`src/rtl/uart_pkg.sv`:
```
// Shared constants for the UART receiver: parity modes, FSM encoding and FIFO entry width.
package uart_pkg;

  localparam int unsigned PARITY_NONE = 0;
  localparam int unsigned PARITY_ODD  = 1;
  localparam int unsigned PARITY_EVEN = 2;

  // Entry layout: {data[7:0], perr, ferr}
  localparam int unsigned ENTRY_W = 8 + 2;

  typedef enum logic [2:0] {
    StIdle,
    StStart,
    StData,
    StParity,
    StStop
  } rx_state_e;

endpackage

```
`src/rtl/uart_fifo.sv`:
```
// First-word-fall-through receive FIFO; pointers carry one extra bit to tell full from empty.
module uart_fifo
  import uart_pkg::*;
#(
  parameter int unsigned DEPTH = 4
) (
  input  logic               clock25,
  input  logic               reset_n,
  input  logic               i_push,
  input  logic [ENTRY_W-1:0] i_data,
  input  logic               i_pop,
  output logic [ENTRY_W-1:0] o_data,
  output logic               o_full,
  output logic               o_empty
);

  localparam int unsigned AW = $clog2(DEPTH);

  logic [ENTRY_W-1:0] r_mem [DEPTH];
  logic [AW:0]        r_wptr;
  logic [AW:0]        r_rptr;
  logic               w_wr;
  logic               w_rd;

  assign o_empty = (r_wptr == r_rptr);
  assign o_full  = (r_wptr[AW] != r_rptr[AW]) && (r_wptr[AW-1:0] == r_rptr[AW-1:0]);
  assign w_rd    = i_pop && !o_empty;
  // A pop in the same cycle frees the slot, so a push into a full FIFO still lands.
  assign w_wr    = i_push && (!o_full || w_rd);

  always_ff @(posedge clock25 or negedge reset_n) begin
    if (!reset_n) begin
      r_wptr <= '0;
      r_rptr <= '0;
    end else begin
      if (w_wr) r_wptr <= r_wptr + 1'b1;
      if (w_rd) r_rptr <= r_rptr + 1'b1;
    end
  end

  always_ff @(posedge clock25) begin
    if (w_wr) r_mem[r_wptr[AW-1:0]] <= i_data;
  end

  assign o_data = o_empty ? '0 : r_mem[r_rptr[AW-1:0]];

endmodule

```
`src/rtl/uart_rx.sv`:
```
// Parametrised UART receiver: synchroniser, start-glitch rejection, parity/framing checks,
// and a FWFT receive FIFO with valid/ready pop and overrun pulse.
module uart_rx
  import uart_pkg::*;
#(
  parameter int unsigned DIVISOR   = 54,
  parameter int unsigned DATA_BITS = 8,
  parameter int unsigned PARITY    = 0,
  parameter int unsigned STOP_BITS = 1,
  parameter int unsigned DEPTH     = 4
) (
  input  logic       clock25,
  input  logic       reset_n,
  input  logic       rx,
  output logic [7:0] out_data,
  output logic       out_perr,
  output logic       out_ferr,
  output logic       out_valid,
  input  logic       out_ready,
  output logic       overrun,
  output logic       busy
);

  localparam int unsigned CntW = $clog2(DIVISOR);
  // START samples DIVISOR/2 edges after entry; later samples every DIVISOR edges.
  localparam logic [CntW-1:0] HalfM1 = CntW'(DIVISOR / 2 - 1);
  localparam logic [CntW-1:0] FullM1 = CntW'(DIVISOR - 1);

  rx_state_e          r_state;
  rx_state_e          w_state_next;
  logic               r_sync1, r_sync2, r_prev;
  logic [CntW-1:0]    r_cnt;
  logic [2:0]         r_idx;
  logic [7:0]         r_shift;
  logic               r_par, r_perr, r_ferr, r_overrun;
  logic               w_line, w_fall, w_tick, w_last_data, w_last_stop;
  logic               w_push, w_pop, w_full, w_empty, w_par_exp;
  logic [7:0]         w_data;
  logic [ENTRY_W-1:0] w_entry, w_head;

  always_ff @(posedge clock25 or negedge reset_n) begin
    if (!reset_n) begin
      r_sync1 <= 1'b1;
      r_sync2 <= 1'b1;
      r_prev  <= 1'b1;
    end else begin
      r_sync1 <= rx;
      r_sync2 <= r_sync1;
      r_prev  <= r_sync2;
    end
  end

  assign w_line      = r_sync2;
  assign w_fall      = r_prev & ~r_sync2;
  assign w_tick      = (r_state == StStart) ? (r_cnt == HalfM1) : (r_cnt == FullM1);
  assign w_last_data = (r_idx == 3'(DATA_BITS - 1));
  assign w_last_stop = (r_idx == 3'(STOP_BITS - 1));
  assign w_par_exp   = (PARITY == PARITY_ODD) ? ~r_par : r_par;

  always_ff @(posedge clock25 or negedge reset_n) begin
    if (!reset_n) r_state <= StIdle;
    else          r_state <= w_state_next;
  end

  always_comb begin
    w_state_next = r_state;
    unique case (r_state)
      StIdle:   if (w_fall) w_state_next = StStart;
      StStart:  if (w_tick) w_state_next = w_line ? StIdle : StData;
      StData:   if (w_tick && w_last_data) begin
        w_state_next = (PARITY != PARITY_NONE) ? StParity : StStop;
      end
      StParity: if (w_tick) w_state_next = StStop;
      StStop:   if (w_tick && w_last_stop) w_state_next = StIdle;
      default:  w_state_next = StIdle;
    endcase
  end

  always_comb begin
    busy   = (r_state != StIdle);
    w_push = (r_state == StStop) && w_tick && w_last_stop;
  end

  always_ff @(posedge clock25 or negedge reset_n) begin
    if (!reset_n) begin
      r_cnt   <= '0;
      r_idx   <= '0;
      r_shift <= '0;
      r_par   <= 1'b0;
      r_perr  <= 1'b0;
      r_ferr  <= 1'b0;
    end else if (r_state == StIdle) begin
      r_cnt   <= '0;
      r_idx   <= '0;
      r_shift <= '0;
      r_par   <= 1'b0;
      r_perr  <= 1'b0;
      r_ferr  <= 1'b0;
    end else if (w_tick) begin
      r_cnt <= '0;
      r_idx <= ((r_state == StData && !w_last_data) || (r_state == StStop && !w_last_stop)) ?
               r_idx + 3'd1 : 3'd0;
      if (r_state == StData) begin
        r_shift <= {w_line, r_shift[7:1]};
        r_par   <= r_par ^ w_line;
      end
      if (r_state == StParity) r_perr <= (w_line != w_par_exp);
      if (r_state == StStop && !w_line) r_ferr <= 1'b1;
    end else begin
      r_cnt <= r_cnt + 1'b1;
    end
  end

  // Bits enter at the top; right-align for frames narrower than a byte.
  assign w_data  = r_shift >> (8 - DATA_BITS);
  assign w_entry = {w_data, r_perr, r_ferr | ~w_line};
  assign w_pop   = out_ready && out_valid;

  uart_fifo #(
    .DEPTH (DEPTH)
  ) u_fifo (
    .clock25 (clock25),
    .reset_n (reset_n),
    .i_push  (w_push),
    .i_data  (w_entry),
    .i_pop   (w_pop),
    .o_data  (w_head),
    .o_full  (w_full),
    .o_empty (w_empty)
  );

  always_ff @(posedge clock25 or negedge reset_n) begin
    if (!reset_n) r_overrun <= 1'b0;
    else          r_overrun <= w_push && w_full && !w_pop;
  end

  assign out_data  = w_head[9:2];
  assign out_perr  = w_head[1];
  assign out_ferr  = w_head[0];
  assign out_valid = !w_empty;
  assign overrun   = r_overrun;

endmodule

```
`config.mk`:
```
export PLATFORM = ihp-sg13g2
export DESIGN_NAME = uart_rx
export DESIGN_NICKNAME = d
export VERILOG_FILES = /design/src/rtl/uart_pkg.sv /design/src/rtl/uart_fifo.sv /design/src/rtl/uart_rx.sv
export SDC_FILE = /design/constraint.sdc
export NUM_CORES = 1
export LEC_CHECK = 0
export BUFFER_PORTS_ARGS = -buffer_cell sg13g2_buf_2
export CAP_MARGIN = 20
export CELL_PAD_IN_SITES_DETAIL_PLACEMENT = 1
export CELL_PAD_IN_SITES_GLOBAL_PLACEMENT = 1
export CORE_ASPECT_RATIO = 1.25
export CORE_MARGIN = 25
export CORE_UTILIZATION = 35
export DETAILED_ROUTE_END_ITERATION = 12
export PLACE_DENSITY = 0.58
export SYNTH_ARGS = -nofsm -noshare
export SYNTH_HDL_FRONTEND = slang
export SYNTH_SLANG_ARGS = --single-unit
```
`constraint.sdc`:
```
create_clock -name clock25 -period 2.2 [get_ports clock25]
set_input_delay 0.22 -clock clock25 [delete_from_list [all_inputs] [get_ports clock25]]
set_output_delay 0.22 -clock clock25 [all_outputs]
set_load 0.005 [all_outputs]
```
* Yosys cells after proc, flatten, opt, wreduce, memory -nomap -nowiden *
Memory sizes are Yosys's and may differ from the RTL's.
Index checks and enable logic that the tools add are counted.

word-level totals
  bits of input ports = 4
  bits in writable memories = 40
  register bits after elaboration = 33
  memories = 1
  logic and storage cells = 98

cells by class
  mux-type cells = 28
  equal/unequal tests = 16
  reduce and logical (&&, ||, !) cells = 32
  bitwise operators = 4
  add/sub/neg operators = 4

memory list
  memory        depth  width  read ports  clocked after memory_dff  write ports  line             RTL
  u_fifo.r_mem  4      10     1           0                         1            uart_fifo.sv:19  logic [ENTRY_W-1:0] r_mem [DEPTH];

operators by type and width
  kind                 count
  $mux 3               8
  $mux 8               3
  $pmux 3 s5           1
  $logic_and 1x1->1    13
  $mux 1               12
  $mux 6               2
  $mux 10              1
  $ne 2x2->1 const B   5
  $add 3x1->3 const B  3
  $reduce_bool 2->1    4
  $add 6x1->6 const B  1
  $eq 3x2->1 const B   2
  $eq 3x3->1 const B   2
  $eq 6x5->1 const B   1
  $eq 6x6->1 const B   1
  $logic_not 1->1      6
  $logic_not 3->1      2
  $reduce_and 2->1     3
  $reduce_and 5->1     1
  $eq 3x1->1 const B   1
  $eq 3x3->1           1
  $reduce_bool 3->1    1
  $eq 2x2->1           1
  $logic_or 1x1->1     2
  other kinds (6)      7

* Depth between registers and ports, before layout *
Gate-level depths: netlist of the first run.

  depth in word-level cells = 8
  mapped depth = 8
  mapped depth without buffers = 5

* Cells and area by module *
From an unflattened synthesis of the first run, not the netlist that was laid out.

second synthesis, totals
  cell total of the unflattened synthesis = 288
  area, all modules = 6342.8 sq um

modules (own cells, without submodules)
  module     seq. area each (sq um)  times used  area each (sq um)  cells an instance
  uart_fifo  2253.5                  1           3928.2             144
  uart_rx    1322.7                  1           2414.6             144

* Least setup slack after synthesis of the first run *
OpenSTA, ideal clock, no wires.

  path type = flip-flop to flip-flop
  start point = register r_cnt[0]
  end point = memory u_fifo.r_mem[2][0] (netlist bit)
  period minus slack after synthesis = 1256 ps
  setup slack = 944 ps
  cell stages (with the launch flop) = 8
  library setup time = 122 ps
  arrival time = 1134 ps
  required time = 2078 ps
  cell sequence = dfrbpq_1 and2_2 and4_1 and4_1 buf_2 and3_1 buf_4 mux2_1

on the way
  cells in the longest elaborated chain, start to end = 7
  elaborated cells on any way between the ends = 8

RTL lines
  item                                             line             RTL
  from (decl)                                      uart_rx.sv:32    logic [CntW-1:0] r_cnt;
  from (signal assigned)                           uart_rx.sv:110   r_cnt <= r_cnt + 1'b1;
  $eq 6x6->1 / $eq 6x5->1 (equally long branches)  uart_rx.sv:55    assign w_tick = (r_state == StStart) ? (r_cnt == HalfM1) : (r_cnt == FullM1);
  $mux 1 *                                         uart_rx.sv:55
  $logic_and 1x1->1 * (2 in a row)                 uart_rx.sv:81    w_push = (r_state == StStop) && w_tick && w_last_stop;
  $logic_and 1x1->1 *                              uart_fifo.sv:29  assign w_wr = i_push && (!o_full || w_rd);
  $mux 1 *                                         uart_fifo.sv:42  if (w_wr) r_mem[r_wptr[AW-1:0]] <= i_data;
  $mux 1 (not written as such) *                   uart_fifo.sv:42
  to (decl)                                        uart_fifo.sv:19

Every way passes the cells marked *; elsewhere a longest branch is shown, timed or not.

* Final worst setup path of the first run *
  start point = register u_fifo.r_rptr[0]
  end point = output out_data[1]

on the way
  cells in the longest elaborated chain, start to end = 2
  elaborated cells on any way between the ends = 3

RTL lines
  item                                               line             RTL
  from (decl)                                        uart_fifo.sv:21  logic [AW:0] r_rptr;
  from (signal assigned)                             uart_fifo.sv:37  if (w_rd) r_rptr <= r_rptr + 1'b1;
  $mem_v2 4x10 / $eq 3x3->1 (equally long branches)  --
  $mux 10 *                                          uart_fifo.sv:45  assign o_data = o_empty ? '0 : r_mem[r_rptr[AW-1:0]];
  to (decl)                                          uart_rx.sv:15    output logic [7:0] out_data,

Marks and branches as above.

==> flow_metrics.tcl, run 1 <==
set metrics [dict create \
    antenna_found_initial 0 \
    num_rows 38 \
    ys_seq_area_frac 0.577 \
    wl_um 9940 \
    violations "max-fanout violations" \
    synth_ff_type "dfrbpq_1" \
    dpl_cell_area_um2 6610 \
    setup_viol 0 \
    antenna_left 0 \
    die_w_um 169 \
    slew_headroom 0.826 \
    drv_slew 0 \
    vias 2152 \
    ctsHoldBuffers 0 \
    critPathMaxFanout 8 \
    required_ns 1.98 \
    portBuffers 16 \
    cts_resized 0 \
    cp.arrival_ns 1.50 \
    final_cell_mix "dfrbpq_1 (73), mux2_1 (41), tiehi (40)" \
    internal-power_w 0.00329 \
    path_clk_slew_ns 0.03 \
    synth_area_leader_cell "dfrbpq_1" \
    max_clock_freq_mhz 581 \
    drc 0 \
    grt_pass1_wl_um 16200 \
    cts_sinks 73 \
    finalHoldViolations 0 \
    layout.nets 363 \
    post-route-period-util 0.783 \
    cts_tree "done" \
    post_drt_wl_per_cell_um 27.3 \
    power_density_nw_per_um2 542 \
    worstHoldPathType "primary input to flop" \
    gr-total-overflow 0 \
    drv_fanout 1 \
    grt_max_degree 17 \
    die_area_um2 33600 \
    syn_avg_cell_area_um2 21.9 \
    end_kind "primary output" \
    grt_pass1_vias 2432 \
    area_growth_pct 19.2 \
    critPathLaunch "u_fifo.r_rptr[0]" \
    min_period_ns 1.72 \
    mostFrequentLayoutCell "dfrbpq_1" \
    place_hpwl_um 7240 \
    combPwrFrac 0.120 \
    ys_top_cells_by_area "dfrbpq_1 (58%), mux2_1 (12%), mux4_1 (6.1%), nand2_1 (2.7%), o21ai_1 (2.2%)" \
    nFillCells 1104 \
    vdd_drop_max_v 0.00568 \
    start_util 0.364 \
    yosys.cell_types.count 31 \
    netlist_instances 283 \
    startpoint_type "flop" \
    final.setup.tns_ns 0 \
    clockPowerShare 0.386 \
    rr_startpoint "r_cnt[0]" \
    n_tap_cell 0 \
    detail_route.first_pass.iterations 4 \
    root_buffer "buf_8" \
    hold_start "rx" \
    stdcell_count 364 \
    vias_per_cell 5.91 \
    postCtsSetupBuffers 0 \
    crit_type "flop to primary output" \
    rsz0062_at_grt "false" \
    fp.coreArea_um2 17000 \
    power.total_w 0.00401 \
    power_switching_w 0.000715 \
    drive_above_1_share 0.0989 \
    netSwitchingFraction 0.178 \
    post-route-cell-area_um2 7400 \
    place_inst 340 \
    cts_buffers 17 \
    drtIter0Drc 92 \
    maxCapViolCount 0 \
    syn-cell-area_um2 6200 \
    clockBufferDepth 2 \
    cellLeakagePower_nw 618 \
    yosys.area.top_type_share 0.577 \
    status "finished, violations left" \
    htree_levels 4 \
    ys_warn_count 1 \
    track_usage 0.0443 \
    finClkSkew_ns 0.0168 \
    gp_congestion 0.475 \
    worstMarginPinSlew_ns 0.436 \
    pin_count 17 \
    ys_ff_latch 73 \
    insertion_delay_ns 0.30 \
    diodes 0 \
    pwr-share-seq 0.494 \
    whs_ns 0.0438 \
    die_h_um 199 \
]
[path summary, 6_finish.rpt]
kind                                 endpoint  slack (ns)  cells after the start
setup reg to reg           u_fifo.r_mem[3][6]        0.54                      6
setup / recovery                  out_data[1]        0.48                      4
max in group asynchronous    u_fifo.r_rptr[0]        1.52                      3
min in group asynchronous            r_idx[1]        0.13                      1
hold reg to reg                       r_sync2        0.20                      0
hold / removal                        r_sync1        0.04                      2
[state kept, by name, indices dropped and copies added, names as in the netlist]
signal and count:
r_idx 3, r_prev 1, r_cnt 6, r_ferr 1, r_shift 8, u_fifo.r_wptr 3, u_fifo.r_mem 40, r_perr 1
overrun 1, r_sync2 1, r_state 3, u_fifo.r_rptr 3, r_sync1 1, r_par 1
[power groups by stage]
stage	logic (W)	clock network, W	registers, W
after global routing	0.000525	0.00164	0.00199
after CTS	0.000489	0.00158	0.00198
after detailed placement	0.000488	0	0.00199
final	0.000479	0.00155	0.00198
after floorplan	0.000420	0	0.00196
after global placement	0.000485	0	0.00199
[final cells by class]
class / count / area, um^2 / area share
clock buffers: 17 / 749 / 0.101
clock inverters: 7 / 38.1 / 0.00515
inverters: 10 / 54.4 / 0.00736
multi-input cells: 183 / 2410 / 0.326
flip-flops and latches: 73 / 3580 / 0.483
tie cells: 40 / 290 / 0.0392
repair buffers: 34 / 278 / 0.0375
[per-stage QoR]
stage	util	worst slack, ns
after floorplan	-	0.944
after global placement	0.388	0.545
after detailed placement	0.388	0.528
after CTS	0.434	0.450
after global routing	0.434	0.334
final	0.434	0.478
[synth_stat cells, types with 2 or more instances]
cell type / n
nor3_1: 5
and2_1: 12
buf_1: 10
xnor2_1: 8
nor2b_1: 2
buf_4: 5
a21o_1: 2
nor2_1: 12
nand2_1: 23
and4_1: 3
o21ai_1: 15
inv_1: 10
mux2_1: 41
dfrbpq_1: 73
mux4_1: 10
nand4_1: 3
nand3_1: 7
a21oi_1: 5
a22oi_1: 11
xor2_1: 6
nor4_1: 2
nand2b_1: 4
and3_1: 2
or2_1: 5
[cells by family after synthesis]
logic type | Yosys count | synth area share
muxes | 51 | 0.181
xor gates and xnor gates | 14 | 0.0328
other | 1 | 0.00117
and+or+nand+nor | 85 | 0.122
AOI/OAI and AO/OA | 33 | 0.0526
DFF | 73 | 0.577
buffers and inverters | 26 | 0.0336
[worst max-delay path: stages, from the launching register on]
cell and delay [ns]:
dfrbpq_1 0.30, buf_1 0.41, mux4_1 0.33, and2_1 0.09, buf_2 0.08
[metal layers]
metal,up-vias,GRT usage,wire (um)
Metal1,1181,-,-
Metal2,967,0.117,5630
Metal3,4,0.0658,4290
Metal4,0,0,21
Metal5,-,0,0
Note: power is estimated with default switching activity, not from simulation.
==> run 2: changes to the inputs <==
--- a/config.mk
+++ b/config.mk
@@ -5,6 +5,7 @@
 export SDC_FILE = /design/constraint.sdc
 export NUM_CORES = 1
 export LEC_CHECK = 0
+export ABC_AREA = 1
 export BUFFER_PORTS_ARGS = -buffer_cell sg13g2_buf_2
 export CAP_MARGIN = 20
 export CELL_PAD_IN_SITES_DETAIL_PLACEMENT = 1
@@ -13,7 +14,7 @@
 export CORE_MARGIN = 25
 export CORE_UTILIZATION = 35
 export DETAILED_ROUTE_END_ITERATION = 12
-export PLACE_DENSITY = 0.58
+export PLACE_DENSITY = 0.61
 export SYNTH_ARGS = -nofsm -noshare
 export SYNTH_HDL_FRONTEND = slang
 export SYNTH_SLANG_ARGS = --single-unit
==> constraint.sdc (replaced) <==
create_clock -name clock25 -period 1.6 [get_ports clock25]
set_input_delay 0.16 -clock clock25 [delete_from_list [all_inputs] [get_ports clock25]]
set_output_delay 0.16 -clock clock25 [all_outputs]
set_load 0.005 [all_outputs]
==> flow_metrics.tcl, run 2 <==
set metrics [dict create \
    status "finished, violations left" \
    violations "max-fanout violations" \
    fp.coreArea_um2 18400 \
    ys_top_cells_by_area "dfrbpq_1 (55%), nand2_1 (14%), nand4_1 (6.8%), o21ai_1 (3.3%), nor2_1 (3.0%)" \
    synth_ff_type "dfrbpq_1" \
    post_drt_wl_per_cell_um 23.8 \
    mostFrequentLayoutCell "nand2_1" \
    die_h_um 203 \
    required_ns 1.44 \
    area_growth_pct 21.3 \
    reg2reg_depth 12 \
    num_rows 40 \
    detail_route.first_pass.iterations 4 \
    max_stage_delay_ns 0.25 \
    wl_metal3_um 4970 \
    crit_type "flop to primary output" \
    setup_viol 0 \
    netlist_instances 423 \
    drv_slew 0 \
    cp_common_cell "nor2_1" \
    gr-total-overflow 0 \
    root_buffer "buf_8" \
    cp.arrival_ns 1.29 \
    vias 3000 \
    grt_max_degree 17 \
    worstPathCellList "xnor2_1 -> nand2_1 -> nor2_1 -> buf_8 -> nor2_1 -> buf_2" \
    path_clk_slew_ns 0.03 \
    place_hpwl_um 9700 \
    worstMarginPinSlew_ns 0.308 \
    grt_pass1_wl_um 20200 \
    syn_avg_cell_area_um2 15.5 \
    track_usage 0.0514 \
    insertion_delay_ns 0.30 \
    yosys.cell_types.count 26 \
    ys_top_cells_by_count "nand2_1 (129), dfrbpq_1 (73), nand4_1 (41), inv_1 (29), nor2_1 (27)" \
    final.setup.tns_ns 0 \
    slowest_stage "nor2_1" \
    vias_per_cell 5.74 \
    whs_ns 0.0697 \
    pin_count 17 \
    ys_ff_latch 73 \
    cts_sinks 73 \
    antenna_found_initial 0 \
    wl_metal2_um 7380 \
    drtIter0Drc 139 \
    max_clock_freq_mhz 690 \
    ff2ff_setup_slack_ns 0.15 \
    die_w_um 172 \
    wl_um 12500 \
    power_density_nw_per_um2 765 \
    gp_congestion 0.444 \
    start_util 0.356 \
    synth_area_leader_cell "dfrbpq_1" \
    grt_pass1_vias 3143 \
    top_layer "Metal4" \
    worstHoldPathType "primary input to asynchronous set/reset pin" \
    drv_fanout 1 \
    drive_above_1_share 0.105 \
    yosysMostFrequentCell "nand2_1" \
    clockBufferDepth 2 \
    slew_headroom 0.877 \
    portBuffers 16 \
    antenna_left 0 \
    end_kind "primary output" \
    routed-wl-metal4_um 116 \
    yosys.area.top_type_share 0.545 \
    finalHoldViolations 0 \
    finClkSkew_ns 0.00621 \
    n_tap_cell 0 \
    die_area_um2 35000 \
    syn-cell-area_um2 6560 \
    layout.nets 522 \
    critPathMaxFanout 8 \
    maxCapViolCount 0 \
    final_cell_mix "nand2_1 (129), dfrbpq_1 (71), nand4_1 (41)" \
    ys_warn_count 1 \
    drc 0 \
    rsz0062_at_grt "false" \
    largest_register_ffs 40 \
    post-route-period-util 0.906 \
    startpoint_type "flop" \
    min_period_ns 1.45 \
    vdd_drop_max_v 0.0188 \
    cts_tree "done" \
    htree_levels 4 \
    ys_seq_area_frac 0.545 \
    diodes 0 \
    cellLeakagePower_nw 648 \
    cts_buffers 17 \
]
-- run 2: changes by cell type after synthesis, sizes merged, moves of 13 or more --
cell,before,now
nand2,23,131
mux2,41,0
nand4,3,41
inv,10,34
nor2,13,28
and2,13,0
-- run 2: area by class of cell --
cell class,count,area [um^2]
tie,40,290
fill,1302,10500
inverter,34,198
clock buffer,17,749
sequential,73,3580
clock inverter,7,38.1
multi-input combinational,289,2550
timing repair buffer,63,555
-- run 2: logic make-up after synthesis --
kind of cell    after synthesis  synth area share
compound gates               53            0.0821
xor+xnor                      9            0.0199
buf+inv                      60            0.0655
flops                        73             0.545
other cells                   1           0.00111
simple gates                227             0.286
-- run 2: critical path: cells and delay by family, from the launching register on --
| family | cells | cell delay [ns] |
|---|---|---|
| AND/OR/NAND/NOR | 3 | 0.36 |
| buffers and inverters | 2 | 0.25 |
| XOR/XNOR | 1 | 0.13 |
| flip-flops | 1 | 0.24 |
-- run 2: timing repair --
item	4_1_cts	5_1_grt
gates resized for setup	1	6
endpoints found under the hold margin	1	0
setup buffers	0	0
setup endpoints to repair	4	24
hold buffers	1	0
-- run 2: per-layer routing --
metal | vias up | global-route usage
Metal3 | 33 | 0.0734
Metal1 | 1627 | -
Metal4 | 0 | 0.000502
Metal5 | - | 0
Metal2 | 1340 | 0.138
-- run 2: through the flow --
step / power (W) / setup WS, ns / cells / util / instance area (um^2)
after detailed placement: 0.00396 / 0.117 / 498 / 0.387 / 7140
after CTS: 0.00614 / 0.00241 / 523 / 0.431 / 7940
after global routing: 0.00637 / 0.00973 / 523 / 0.432 / 7960
after floorplan: 0.00355 / 0.517 / 462 / - / 6840
after global placement: 0.00393 / 0.191 / 498 / 0.387 / 7140
final: 0.00609 / 0.151 / 523 / 0.432 / 7960
-- run 2: path summary, 6_finish.rpt --
path	start	endpoint
worst max register to register	r_cnt[0]	u_fifo.r_mem[3][7]
max in group asynchronous	reset_n	u_fifo.r_rptr[0]
worst min-delay path	reset_n	r_prev
worst min register to register	r_sync1	r_sync2
worst max-delay path	u_fifo.r_wptr[0]	out_ferr
min in group clock25	out_ready	u_fifo.r_rptr[0]
-- run 2: where the power goes --
group	total, W	switching [W]	internal (W)
Clock	0.00214	0.000634	0.00151
Combinational	0.00102	0.000640	0.000376
Sequential	0.00293	0.000168	0.00277
==> run 3: changes to the inputs <==
--- a/config.mk
+++ b/config.mk
@@ -6,7 +6,7 @@
 export NUM_CORES = 1
 export LEC_CHECK = 0
 export ABC_AREA = 1
-export BUFFER_PORTS_ARGS = -buffer_cell sg13g2_buf_2
+export BUFFER_PORTS_ARGS = -buffer_cell sg13g2_buf_1
 export CAP_MARGIN = 20
 export CELL_PAD_IN_SITES_DETAIL_PLACEMENT = 1
 export CELL_PAD_IN_SITES_GLOBAL_PLACEMENT = 1
==> flow_metrics.tcl, run 3 (synthesized netlist as in run 2, its figures left out) <==
set metrics [dict create \
    rsz0062_at_grt "false" \
    n_tap_cell 0 \
    netSwitchingFraction 0.236 \
    grt_pass1_wl_um 19800 \
    internal-power_w 0.00460 \
    required_ns 1.44 \
    largest_register_ffs 40 \
    post_drt_wl_per_cell_um 23.1 \
    finClkSkew_ns 0.00897 \
    vias_per_cell 5.72 \
    nFillCells 1308 \
    antenna_left 0 \
    worstHoldPathType "primary input to flop" \
    multi_input_area_um2 2550 \
    final_cell_mix "nand2_1 (129), dfrbpq_1 (73), buf_1 (56)" \
    combPwrFrac 0.160 \
    grt_max_degree 17 \
    end_kind "primary output" \
    detail_route.first_pass.iterations 4 \
    drc 0 \
    pin_count 17 \
    min_period_ns 1.45 \
    cts_buffers 17 \
    r2r_end "u_fifo.r_mem[2][9]" \
    area_growth_pct 20.5 \
    post-route-period-util 0.908 \
    cp.arrival_ns 1.29 \
    track_usage 0.0500 \
    power.total_w 0.00602 \
    setup_viol 0 \
    grt_pass1_vias 3199 \
    final.setup.tns_ns 0 \
    insertion_delay_ns 0.30 \
    hold_start "out_ready" \
    worstPathCellList "buf_1 -> nor2_1 -> buf_2 -> a221oi_1 -> nor2_1 -> buf_1" \
    power_density_nw_per_um2 761 \
    status "finished, violations left" \
    gr-total-overflow 0 \
    worstMarginPinSlew_ns 0.254 \
    gp_congestion 0.444 \
    maxCapViolCount 0 \
    place_hpwl_um 9400 \
    final_core_util 0.429 \
    vdd_drop_max_v 0.0433 \
    ff2ff_setup_slack_ns 0.17 \
    seqCellArea_um2 3580 \
    pwr-share-seq 0.485 \
    power_switching_w 0.00142 \
    max_clock_freq_mhz 689 \
    drive_above_1_share 0.0649 \
    htree_levels 4 \
    whs_ns 0.121 \
    num_rows 40 \
    cts_tree "done" \
    root_buffer "buf_8" \
    cellLeakagePower_nw 648 \
    critPathMaxFanout 8 \
    die_w_um 172 \
    die_h_um 203 \
    diodes 0 \
    min_to "u_fifo.r_rptr[0]" \
    slew_headroom 0.899 \
    clockPowerShare 0.355 \
    rr_startpoint "r_state[0]" \
    start_util 0.356 \
    path_clk_slew_ns 0.03 \
    drv_fanout 1 \
    crit_type "flop to primary output" \
    vias 2998 \
    mostFrequentLayoutCell "nand2_1" \
    max_stage_delay_ns 0.23 \
    finalHoldViolations 0 \
    antenna_found_initial 0 \
    violations "max-fanout violations" \
    stdcell_count 524 \
    wl_um 12100 \
    startpoint_type "flop" \
    drtIter0Drc 146 \
    place_inst 499 \
    die_area_um2 35000 \
    drv_slew 0 \
    clockBufferDepth 2 \
    layout.nets 523 \
    portBuffers 16 \
    slowest_stage "dfrbpq_1" \
    postCtsSetupBuffers 0 \
    hold_depth 4 \
    reg2reg_depth 11 \
    cts_sinks 73 \
    fp.coreArea_um2 18400 \
]
==> run 3: how the worst max path moves through the flow <==
stage	startpoint	endpoint	slack, ns	cells after the start
after floorplan	r_state[0]	r_shift[0]	0.52	9
after global placement	r_state[0]	u_fifo.r_mem[3][8]	0.18	8
after detailed placement	r_state[0]	u_fifo.r_mem[2][9]	0.16	11
after CTS	u_fifo.r_rptr[0]	out_ferr	0.05	6
after global routing	u_fifo.r_rptr[0]	out_data[6]	0.001	7
final	u_fifo.r_rptr[0]	out_data[2]	0.15	6
==> run 3: area by class of cell <==
cell class | instances | share of cell area
Tie cell | 40 | 0.0367
Multi-Input combinational cell | 289 | 0.323
Clock inverter | 7 | 0.00482
Timing Repair Buffer | 64 | 0.0634
Clock buffer | 17 | 0.0948
Sequential cell | 73 | 0.452
Inverter | 34 | 0.0250
==> run 3: stage by stage <==
| stage | cell area, um^2 | setup slack [ns] |
|---|---|---|
| detailed placement | 7090 | 0.159 |
| finish | 7900 | 0.148 |
| global placement | 7090 | 0.185 |
| global route | 7900 | 0.00105 |
| floorplan | 6840 | 0.517 |
| CTS | 7890 | 0.0520 |
==> run 3: what timing repair did <==
item	in CTS	in global routing
hold buffers	1	0
resized for setup	0	4
endpoints found under the hold margin	1	0
setup endpoints to repair	0	10
==> run 3: per-layer routing <==
layer | vias up | track usage | share of wire | routed length [um]
Metal5 | - | 0 | 0 | 0
Metal4 | 0 | 0 | 0.0064 | 77
Metal3 | 22 | 0.0779 | 0.43 | 5150
Metal2 | 1342 | 0.127 | 0.57 | 6870
Metal1 | 1634 | - | - | -
==> run 3: power by group through the flow <==
stage	logic, W	registers (W)	clock network (W)
2_1_floorplan	0.000673	0.00288	0
3_3_place_gp	0.000960	0.00293	0
3_5_place_dp	0.000978	0.00294	0
4_1_cts	0.000983	0.00292	0.00218
5_1_grt	0.00112	0.00294	0.00225
6_report	0.000965	0.00292	0.00214
==> run 3: worst max-delay path, delay by kind of cell, from the launching register on <==
kind / cells / cell delay, ns
AO/OA/AOI/OAI: 1 / 0.17
buffers and inverters: 3 / 0.42
flip-flops: 1 / 0.23
AND/OR/NAND/NOR: 2 / 0.18
